==> src/rtl/heq_map_divider.sv <==
// heq_map_divider
// Histogram-equalisation mapping unit. For each request it computes
//   g = ((cdf_in - cdf_min) * (2^PIX_W - 1)) / (num_pixels - cdf_min)
// using a bit-serial restoring divider (one quotient bit per clock).
// It clamps out-of-range quotients and short-circuits zero numerators and
// zero denominators.
//
// Build option: define HEQ_ROUND_EN to round half-up by adding D/2 to the
// numerator before dividing. Leave it undefined for truncating division.
// Latency is the same in both builds.
//
// Ports
//   clk_i, reset_i   : clock (rising edge) and synchronous active-high reset
//   in_valid_i       : request valid
//   in_ready_o       : block can accept a request (IDLE only)
//   cdf_in_i         : cumulative count of the current bin
//   cdf_min_i        : smallest non-zero CDF value
//   num_pixels_i     : total pixel count
//   out_valid_o      : result valid, held until out_ready_i
//   out_ready_i      : consumer accepts the result
//   g_out_o          : mapped grey level
//   sat_o            : quotient exceeded 2^PIX_W-1 and was clamped
//   div_zero_o       : denominator was zero
//
// state | meaning
// IDLE  | waiting for a request, in_ready high
// DIV   | one restoring-division step per cycle
// DONE  | result presented, waiting for out_ready
module heq_map_divider #(
    parameter int CDF_W = 16,
    parameter int PIX_W = 8
) (
    input  logic             clk_i,
    input  logic             reset_i,
    input  logic             in_valid_i,
    output logic             in_ready_o,
    input  logic [CDF_W-1:0] cdf_in_i,
    input  logic [CDF_W-1:0] cdf_min_i,
    input  logic [CDF_W-1:0] num_pixels_i,
    output logic             out_valid_o,
    input  logic             out_ready_i,
    output logic [PIX_W-1:0] g_out_o,
    output logic             sat_o,
    output logic             div_zero_o
);
    localparam int NUM_W = CDF_W + PIX_W;
    localparam int CNT_W = $clog2(NUM_W);
    localparam logic [PIX_W-1:0] G_MAX = '1;

    typedef enum logic [1:0] {IDLE, DIV, DONE} state_t;

    state_t           state_q;
    logic             in_ready_q;
    logic             out_valid_q;
    logic             sat_q;
    logic             div_zero_q;
    logic [PIX_W-1:0] g_q;
    // Dividend bits are shifted out of the top while quotient bits are
    // shifted in at the bottom, so one register holds both.
    logic [NUM_W-1:0] numq_q;
    logic [NUM_W-1:0] rem_q;
    logic [NUM_W:0]   den_q;
    logic [CNT_W-1:0] cnt_q;

    logic [CDF_W-1:0] diff_d;
    logic [CDF_W-1:0] den_d;
    logic [NUM_W-1:0] scaled_d;
    logic [NUM_W:0]   num_d;
    logic [NUM_W:0]   rem_sh_d;
    logic             q_bit_d;
    logic [NUM_W-1:0] rem_d;
    logic [NUM_W-1:0] quot_d;
    logic             quot_hi_d;

    // Operand preparation, only consumed in the accept cycle.
    always_comb begin
        diff_d   = (cdf_in_i < cdf_min_i) ? '0 : cdf_in_i - cdf_min_i;
        den_d    = (num_pixels_i < cdf_min_i) ? '0 : num_pixels_i - cdf_min_i;
        // diff * (2^PIX_W - 1) without a multiplier
        scaled_d = {diff_d, {PIX_W{1'b0}}} - {{PIX_W{1'b0}}, diff_d};
`ifdef HEQ_ROUND_EN
        num_d    = {1'b0, scaled_d} + {{(PIX_W+1){1'b0}}, den_d >> 1};
`else
        num_d    = {1'b0, scaled_d};
`endif
    end

    // One restoring step.
    always_comb begin
        rem_sh_d  = {rem_q, numq_q[NUM_W-1]};
        q_bit_d   = (rem_sh_d >= den_q);
        rem_d     = q_bit_d ? NUM_W'(rem_sh_d - den_q) : rem_sh_d[NUM_W-1:0];
        quot_d    = {numq_q[NUM_W-2:0], q_bit_d};
        quot_hi_d = |quot_d[NUM_W-1:PIX_W];
    end

    always_ff @(posedge clk_i) begin
        if (reset_i) begin
            state_q     <= IDLE;
            in_ready_q  <= 1'b0;
            out_valid_q <= 1'b0;
            g_q         <= '0;
            sat_q       <= 1'b0;
            div_zero_q  <= 1'b0;
            numq_q      <= '0;
            rem_q       <= '0;
            den_q       <= '0;
            cnt_q       <= '0;
        end else begin
            case (state_q)
                IDLE: begin
                    in_ready_q <= 1'b1;
                    if (in_valid_i && in_ready_q) begin
                        in_ready_q <= 1'b0;
                        sat_q      <= 1'b0;
                        div_zero_q <= 1'b0;
                        if (den_d == '0) begin
                            g_q         <= G_MAX;
                            div_zero_q  <= 1'b1;
                            out_valid_q <= 1'b1;
                            state_q     <= DONE;
                        end else if (diff_d == '0) begin
                            g_q         <= '0;
                            out_valid_q <= 1'b1;
                            state_q     <= DONE;
                        end else begin
                            numq_q  <= num_d[NUM_W-1:0];
                            // With rounding the dividend can carry into bit NUM_W.
                            // That bit seeds the remainder. D >= 2 whenever it is
                            // set, so the quotient still fits in NUM_W bits.
                            rem_q   <= {{(NUM_W-1){1'b0}}, num_d[NUM_W]};
                            den_q   <= {{(PIX_W+1){1'b0}}, den_d};
                            cnt_q   <= CNT_W'(NUM_W - 1);
                            state_q <= DIV;
                        end
                    end
                end
                DIV: begin
                    numq_q <= quot_d;
                    rem_q  <= rem_d;
                    if (cnt_q == '0) begin
                        out_valid_q <= 1'b1;
                        state_q     <= DONE;
                        if (quot_hi_d) begin
                            g_q   <= G_MAX;
                            sat_q <= 1'b1;
                        end else begin
                            g_q <= quot_d[PIX_W-1:0];
                        end
                    end else begin
                        cnt_q <= cnt_q - CNT_W'(1);
                    end
                end
                DONE: begin
                    if (out_ready_i) begin
                        out_valid_q <= 1'b0;
                        in_ready_q  <= 1'b1;
                        state_q     <= IDLE;
                    end
                end
                default: begin
                    state_q <= IDLE;
                end
            endcase
        end
    end

    assign in_ready_o  = in_ready_q;
    assign out_valid_o = out_valid_q;
    assign g_out_o     = g_q;
    assign sat_o       = sat_q;
    assign div_zero_o  = div_zero_q;

endmodule

==> config.mk <==
export PLATFORM = ihp-sg13g2
export DESIGN_NAME = heq_map_divider
export DESIGN_NICKNAME = d
export VERILOG_FILES = /design/src/rtl/heq_map_divider.sv
export SDC_FILE = /design/constraint.sdc
export NUM_CORES = 1
export LEC_CHECK = 0
export BUFFER_PORTS_ARGS = -buffer_cell sg13g2_buf_4
export CORE_ASPECT_RATIO = 1.75
export CORE_UTILIZATION = 55
export DETAILED_ROUTE_END_ITERATION = 7
export PLACE_DENSITY_LB_ADDON = 0.2
export SYNTH_ARGS = -nofsm -noshare
export SYNTH_HDL_FRONTEND = slang
export SYNTH_SLANG_ARGS = --single-unit
==> constraint.sdc <==
create_clock -name clk_i -period 3.4 [get_ports clk_i]
set_clock_uncertainty 0.15 [all_clocks]
set_input_delay 0 -clock clk_i [delete_from_list [all_inputs] [get_ports clk_i]]
set_output_delay 0 -clock clk_i [all_outputs]
set_load 0.02 [all_outputs]
==> Word level (Yosys, flattened, before mapping) <==
Cells that the tools add are included.
Widths: inputs -> output; s select.
{ "totals": {"wordCells": 90, "out_inout_bits": 12, "reg_bits": 83, "in_bits": 52} }
{ "op_classes": {"muxes": 42, "add_sub_neg": 5, "n_reduce_logical": 18, "n_bitwise": 2, "order_cmp": 3, "n_eq_ne": 10} }
{ "op_table": {"columns": ["op", "count"], "rows": [
  ["$mux 24", 7],
  ["$pmux 24 s2", 2],
  ["$sub 24x16->24", 2],
  ["$mux 8", 5],
  ["$logic_not 16->1", 2],
  ["$lt 16x16->1", 2],
  ["$mux 16", 2],
  ["$sub 16x16->16", 2],
  ["$ge 25x16->1", 1],
  ["$mux 5", 4],
  ["$pmux 8 s2", 1],
  ["$reduce_and 4->1", 4],
  ["$reduce_or 16->1", 1],
  ["$ne 2x2->1 const B", 7],
  ["$mux 1", 11],
  ["$mux 2", 5],
  ["$pmux 5 s2", 1],
  ["$reduce_and 5->1", 2],
  ["$pmux 2 s3", 1],
  ["$logic_not 5->1", 1],
  ["$sub 5x1->5 const B", 1],
  ["$pmux 1 s2", 2],
  ["$reduce_and 2->1", 2],
  ["$reduce_bool 2->1", 2],
  ["9 further kinds", 10]
]} }

==> Depth between registers and ports, before layout <==
Gate-level depths: netlist of the first run.
{ "depth": {"depth_word": 7, "ltp_mapped": 19, "mapped_depth_nobuf": 13} }

==> Worst setup path after synthesis of the first run <==
Ideal clock, no wire load.
{ "synth_timing": {"path_type": "register to register", "start": "register den_q[1]", "end": "register rem_q[4]", "setup_ns": 0.126, "stages_incl_launch_ff": 17, "required_time_ns": 3.124, "arrival_ns": 2.092, "path_slack_ns": 1.031, "path_buffers": 3, "period_less_slack_ns": 2.369, "cell_sequence": "dfrbpq_1 > nand2b_1 > a221oi_1 > nor3_1 > o21ai_1 > nor4_2 > or4_1 > buf_2 > a221oi_1 > a221oi_1 > or4_1 > and4_1 > buf_2 > buf_2 > nor2_1 > xnor2_1 > o21ai_1"} }
{ "synth_between": {"elab_chain_len": 3, "elab_cells_between_ends": 4, "cone_classes": "add/sub: 1; order compare: 1; mux: 2"} }
{ "synth_lines": {"columns": ["item", "line_no", "rtl"], "rows": [
  ["start: declaration", "62", "logic [NUM_W:0] den_q;"],
  ["start signal: assignment", "132", "den_q <= {{(PIX_W+1){1'b0}}, den_d};"],
  ["$sub 24x16->24 or $ge 25x16->1 (tied branches)", "92, 91", null],
  ["$mux 24 *", "92", "rem_d = q_bit_d ? NUM_W'(rem_sh_d - den_q) : rem_sh_d[NUM_W-1:0];"],
  ["$pmux 24 s2 *", "110", "case (state_q)"],
  ["end signal: assignment", "131", "rem_q <= {{(NUM_W-1){1'b0}}, num_d[NUM_W]};"],
  ["end signal: assignment", "140", "rem_q <= rem_d;"],
  ["end: declaration", "61", "logic [NUM_W-1:0] rem_q;"]
]} }
Mark *: on every way between the ends. The rest lies on a longest branch, timed or not.
A chain may end at the register's enable or synchronous reset.

==> Worst setup path in the final report of the first run <==
{ "layout_timing": {"start": "input num_pixels_i[0]", "end": "register g_q[7] (netlist: g_out_o[7])"} }
{ "layout_between": {"elab_chain_len": 6, "elab_cells_between_ends": 9, "cone_classes": "add/sub: 1; order compare: 1; eq/ne: 1; mux: 4; reduce/logical: 2"} }
{ "layout_lines": {"columns": ["item", "line_no", "rtl"], "rows": [
  ["start: declaration", "39", "input logic [CDF_W-1:0] num_pixels_i,"],
  ["$sub 16x16->16 or $lt 16x16->1 (tied branches)", "78", "den_d = (num_pixels_i < cdf_min_i) ? '0 : num_pixels_i - cdf_min_i;"],
  ["$mux 16 *", "78", null],
  ["$logic_not 16->1 *", "117", "if (den_d == '0) begin"],
  ["$mux 8", "117", null],
  ["$mux 8", "113", "if (in_valid_i && in_ready_q) begin"],
  ["$pmux 8 s2", "110", null],
  ["end signal: assignment", "148", "g_q <= quot_d[PIX_W-1:0];"],
  ["end: declaration", "57", "logic [PIX_W-1:0] g_q;"]
]} }
Mark *: on every way between the ends. The rest lies on a longest branch, timed or not. The select of a mux whose other input is x is not followed.

==> impl_results.md, run 1 <==
* Share of cells above drive strength 1 at 9.18%
* Register bit total from synthesis at 83
* Largest net degree at the start of global routing at 9
* Clk sinks at 83
* Crit start category: input port
* Hold wc startpoint: cdf_min_i[15]
* Hold EP: den_q[1]
* Grt ovf at 0
* Hold path cells at 5
* Clock-pin slew on the worst setup and hold paths at 0.03 ns
* 1st-iter DRT viols at 668
* Synth warn at 1
* Slew Limit Headroom at 80.8%
* ANT cells at 0
* Root Buffer: buf_8
* CTS Buffer Depth at 3
* Die H at 258 µm
* Fillers at 1545
* Crit. path cell count at 18
* Peak Freq at 321 MHz
* Full die area at 41800 µm²
* Cells after Synth at 1233
* Post-Syn Area at 15600 µm²
* Worst endpoint required time at 3.41 ns
* Type of the worst setup path: in -> reg
* Class of the worst hold path: in -> reg
* # Max-Cap Violations at 0
* GP Congestion at 0.554
* Synth unique cells at 41
* Via count at 9190
* Post-route DRC at 0
* Syn Area/Cell at 12.6 µm²
* Row cnt at 58
* Worst path bufs/invs at 5
* Place WS at 0.190 ns
* PD cells at 194 nW/µm²
* Final setup viols at 0
* Post-synthesis sequential area ratio at 26.1%
* Initial Utilization at 56.0%
* Antenna-violating nets left at 0
* Nets at 1445
* RR Startpoint: numq_q[23]
* I/O Pins at 64
* Final Hold Vio Count at 0
* Cell Chain, Critical Path: dlygate4sd3_1, buf_4, nand2b_1, a21oi_1, or2_1, a221oi_1, mux2_1, o21ai_1, nand3_1, nor4_1, nand4_1, nand4_1, buf_2, buf_1, nor4_2, nor2_1, buf_1, mux2_1
* CTS tree: done
* Initial antenna violation count at 0
* Vias in the first global route at 8485
* Sum of negative setup slack at 0 ns
* Worst slew pin tran at 0.481 ns
* Die X at 162 µm
* Hold Slack at 0.0365 ns
* Critical Path AT at 3.12 ns
* Routed WL at 33.7 mm
* Worst Slack Setup Final at 0.289 ns
* Final worst-path cycle share at 91.5%
* Seq. cell area at 4070 µm²
* Max Fanout on Critical Path at 8
* Layout Area Growth over Synthesis at 13.8%
* Max-fanout violation count at 0
* Final min period at 3.11 ns
* Overall Global Routing Usage at 10.9%
* Leakage at 712 nW
* Reg2reg end: rem_q[5]
* 1st-pass router iterations at 5
* Critical path's top delay family: simple AND/OR/NAND/NOR gates
* Core footprint at 27800 µm²
* R2R cell count at 14
* Setup crit end kind: register
* Fin. max-slew vios at 0
* Most frequent cells in the layout: 117 x o21ai_1, 102 x a21oi_1, 100 x nor2_1
* Total CTS buffers at 25
* Most common cell after layout, fill and taps aside: o21ai_1
* Post-DP HPWL at 27.6 mm
* Max VDD drop at 5.86 mV
* PortBufs at 63
* Most used DFF post-synth: dfrbpq_1
* Worst-Skew Late Latency at 0.28 ns
* Overall Power at 3.43 mW
* H-Tree Depth at 4
* Worst reg-to-reg setup slack at 0.55 ns
* Multi-input gate area at 10200 µm²
* Tapcells at 0
* Wire per inst at 24.2 µm
* Crit-path max cell delay at 0.41 ns
* Outcome: finished clean
* First-pass GRT wire length at 53.6 mm
* CP max-delay cell: a221oi_1
* Drt via density at 6.59
kinds of logic (layout without fill, tap and decap cells):
logic type | Yosys count | in the layout | share of synthesized area [%]
xor+xnor | 88 | 88 | 8.21
other cells | 1 | 83 | 0.0466
simple gates | 568 | 568 | 33.7
mux | 30 | 30 | 3.50
buf+inv | 158 | 237 | 8.23
flops | 83 | 83 | 26.1
compound gates | 305 | 305 | 20.2
state kept, by name (all words and copies together), names as in the netlist:
| name | flops |
|---|---|
| cnt_q | 5 |
| den_q | 16 |
| div_zero_o | 1 |
| g_out_o | 8 |
| in_ready_o | 1 |
| numq_q | 24 |
| out_valid_o | 1 |
| rem_q | 24 |
| sat_o | 1 |
| state_q | 2 |
per-stage QoR:
| stage | cells | cell area (µm²) | utilization, % |
|---|---|---|---|
| 2_1_floorplan | 1315 | 16200 | - |
| 4_1_cts | 1392 | 17700 | 63.7 |
| 6_report | 1394 | 17700 | 63.7 |
| 3_3_place_gp | 1345 | 16600 | 59.7 |
| 3_5_place_dp | 1345 | 16600 | 59.7 |
| 5_1_grt | 1394 | 17700 | 63.7 |
report_power, final:
part,switching (mW),internal [mW],total [mW]
logic,0.564,0.409,0.974
registers,0.0261,1.39,1.42
clock network,0.323,0.709,1.03
total,0.913,2.51,3.43
worst max-delay path by stage:
stage                          from         end  slack (ns)
floorplan                  den_q[1]    rem_q[4]        1.03
detailed placement  num_pixels_i[0]    den_q[7]        0.19
global placement       cdf_min_i[6]    den_q[7]        0.34
CTS                 num_pixels_i[0]    den_q[7]        0.13
global route        num_pixels_i[0]  g_out_o[0]      -0.004
finish              num_pixels_i[0]  g_out_o[7]        0.29
synth_stat cells (8+ instances only):
master / count / area, µm²
dfrbpq_1: 83 / 4070
mux2_1: 30 / 544
xor2_1: 17 / 247
o21ai_1: 117 / 1060
buf_1: 56 / 406
nand3_1: 70 / 635
buf_8: 9 / 212
and2_1: 17 / 154
or3_1: 8 / 102
nor2b_1: 52 / 472
or4_1: 11 / 160
xnor2_1: 71 / 1030
and4_1: 8 / 116
and3_1: 12 / 152
nor4_1: 16 / 174
buf_2: 24 / 218
nand2_1: 97 / 704
inv_1: 59 / 321
a22oi_1: 12 / 130
nand2b_1: 60 / 544
nor3_1: 33 / 299
a221oi_1: 39 / 566
nand3b_1: 9 / 114
a21o_1: 29 / 368
or2_1: 18 / 163
nor2_1: 100 / 726
a21oi_1: 102 / 925
nand4_1: 32 / 348
worst min-delay path, stage by stage:
cell and delay (ns):
buf_4 0.07, buf_1 0.14, nand2_1 0.11, nand4_1 0.06
a21oi_1 0.06
layout make-up:
class / count / area share (%)
clock inverters: 3 / 0.0922
inverters: 62 / 1.94
flip-flops and latches: 83 / 23.0
repair buffers: 147 / 9.64
multi-input cells: 991 / 57.6
clock buffers: 25 / 4.31
tie cells: 83 / 3.40
routing by layer:
layer / routed length, µm / share of wire (%) / GRT usage, %
Metal5: 14 / 0.042 / 0
Metal4: 3610 / 11 / 2.13
Metal3: 12300 / 37 / 13.7
Metal2: 17800 / 53 / 30.0
what timing repair did:
item	CTS	global route
setup buffers	0	2
hold endpoints to repair	21	0
endpoints found under the setup margin	0	15
hold buffers	19	0
gates resized for setup	0	0
Power figures use the tool's default switching activity.
==> run 2, diff against run 1 <==
Settings changed: BUFFER_PORTS_ARGS -buffer_cell sg13g2_buf_4 to unset, CORE_UTILIZATION 55 to 65, DONT_BUFFER_PORTS set to 1.
==> run 2 against run 1 <==
  * The run now ends with max-fanout violations unresolved
  * Global-route usage increased by 1.7 points
  * Setup slack got worse by 0.12 ns
  * Sequential cell count unchanged
  * Routed wire length increased by 0.74%
  * Critical path type unchanged
  * Largest power group unchanged
==> impl_results.md, run 2 (synthesis gave the netlist of run 1 again) <==
* Final core utilization at 73.6%
* Drt via density at 6.73
* Tapcells at 0
* Clock-pin slew on the worst setup and hold paths at 0.03 ns
* Final worst-path cycle share at 94.9%
* Hold wc startpoint: cdf_in_i[1]
* Worst endpoint required time at 3.44 ns
* Initial antenna violation count at 0
* Initial Utilization at 66.6%
* Class of the worst hold path: in -> reg
* Sw Share at 26.5%
* Total CTS buffers at 17
* Max-fanout violation count at 1
* Die X at 152 µm
* Metal4 Use GR at 1.69%
* Most used routing layer: Metal2
* Max VDD drop at 9.84 mV
* GP Congestion at 0.613
* Worst-Skew Late Latency at 0.30 ns
* R2R cell count at 14
* Vias in the first global route at 8208
* Post-DP HPWL at 26.5 mm
* Crit start category: input port
* Routed WL at 34.0 mm
* Slew Limit Headroom at 82.7%
* Grt Metal2 use at 36.1%
* Hold EP: numq_q[2]
* Full die area at 36400 µm²
* Grt ovf at 0
* Failing checks: max-fanout violations
* Reg2reg end: rem_q[6]
* Final Hold Vio Count at 0
* Clock power share at 30.5%
* # Max-Cap Violations at 0
* Most frequent cells in the layout: 117 x o21ai_1, 102 x a21oi_1, 100 x nor2_1
* Worst reg-to-reg setup slack at 0.62 ns
* I/O Pins at 64
* Clk sinks at 83
* Metal3 routing resource usage after global routing at 15.5%
* Nets at 1392
* PortBufs at 0
* Worst slew pin tran at 0.433 ns
* Worst Slack Setup Final at 0.173 ns
* ANT cells at 0
* 1st-iter DRT viols at 873
* Final min period at 3.23 ns
* Comb power frac at 27.6%
* Critical Path AT at 3.26 ns
* Core footprint at 23400 µm²
* Root Buffer: buf_8
* Final setup viols at 0
* Int Pwr at 2.51 mW
* Type of the worst setup path: in -> reg
* Overall Global Routing Usage at 12.6%
* Leakage at 470 nW
* Antenna-violating nets left at 0
* Hold path cells at 6
* Share of cells above drive strength 1 at 4.07%
* Outcome: finished with violations
* Post-route DRC at 0
* Switch Pwr at 0.905 mW
* Via count at 9096
* H-Tree Depth at 4
* Largest regs: numq_q (24), rem_q (24), den_q (16)
* Layout Area Growth over Synthesis at 10.5%
* Place WS at 0.441 ns
* Max Fanout on Critical Path at 8
* CTS tree: done
* PD cells at 198 nW/µm²
* Largest net degree at the start of global routing at 42
* Seq pwr share at 41.9%
* Fin. max-slew vios at 0
* Row cnt at 53
* Wire per inst at 25.1 µm
* CTS Buffer Depth at 2
* First-pass GRT wire length at 53.8 mm
* Die H at 240 µm
* Most common cell after layout, fill and taps aside: o21ai_1
* 1st-pass router iterations at 5
* RR Startpoint: den_q[0]
* Setup crit end kind: register
* Peak Freq at 310 MHz
run 2: changes by cell type in the layout (fill, tap and decap cells not counted):
cell           delta
buf_1             -4
buf_16            +8
buf_2             -3
buf_4            -63
buf_8            -15
dlygate4sd3_1    +24
inv_1            +10
run 2: area by class of cell:
cell class,count,area [µm²]
Clock buffer,17,749
Timing Repair Buffer,102,1150
Clock inverter,13,70.8
Fill cell,1163,6180
Inverter,62,343
Sequential cell,83,4070
Tie cell,83,602
Multi-Input combinational cell,991,10200
run 2: timing repair:
action | 4_1_cts | 5_1_grt
resized for setup | 0 | 0
endpoints found under the setup margin | 0 | 1
hold endpoints to repair | 57 | 0
hold buffers | 43 | 0
setup buffers | 0 | 4
run 2: metal layers:
layer | routed length, µm | vias up
Metal1 | - | 4502
Metal2 | 18000 | 4097
Metal3 | 12300 | 495
Metal4 | 3700 | 2
Metal5 | 12 | -
run 2: stage by stage:
step | hold WS (ns) | TNS [ns] | instance area [µm²] | cells | power [mW]
after global routing | 0.0352 | -0.00689 | 17200 | 1351 | 3.56
after floorplan | -0.00510 | 0 | 16200 | 1315 | 2.17
after CTS | 0.000856 | 0 | 17100 | 1339 | 3.40
final | 0.00535 | 0 | 17200 | 1351 | 3.41
after global placement | -0.0495 | 0 | 15600 | 1266 | 2.28
after detailed placement | -0.0501 | 0 | 15600 | 1266 | 2.30
run 2: critical path, cell delays in order:
cell and delay, ns:
dlygate4sd3_1 0.40, nand2b_1 0.18, a21oi_1 0.15, or2_1 0.15, a22oi_1 0.10, buf_8 0.12, a22oi_1 0.07, buf_2 0.12
buf_1 0.08, a21o_1 0.07, nand4_1 0.22, and3_1 0.15, nand4_1 0.07, nand4_1 0.19, nor3_2 0.27, buf_1 0.20
buf_2 0.14, nand4_1 0.12, a21oi_1 0.09, dlygate4sd3_1 0.37
run 2: worst max-delay path by stage:
stage	startpoint	end	slack, ns	depth (start not counted)
final	num_pixels_i[0]	den_q[8]	0.17	20
after detailed placement	num_pixels_i[0]	numq_q[4]	0.44	15
after CTS	num_pixels_i[0]	den_q[8]	0.02	17
after floorplan	den_q[1]	rem_q[4]	1.03	16
after global placement	num_pixels_i[0]	numq_q[6]	0.48	15
after global routing	num_pixels_i[0]	den_q[8]	-0.007	19
run 2: power groups by stage:
stage	clock network, mW	logic [mW]	registers [mW]
floorplan	0	0.743	1.43
global placement	0	0.840	1.44
detailed placement	0	0.854	1.44
CTS	1.06	0.913	1.43
global route	1.10	1.03	1.43
finish	1.04	0.942	1.43
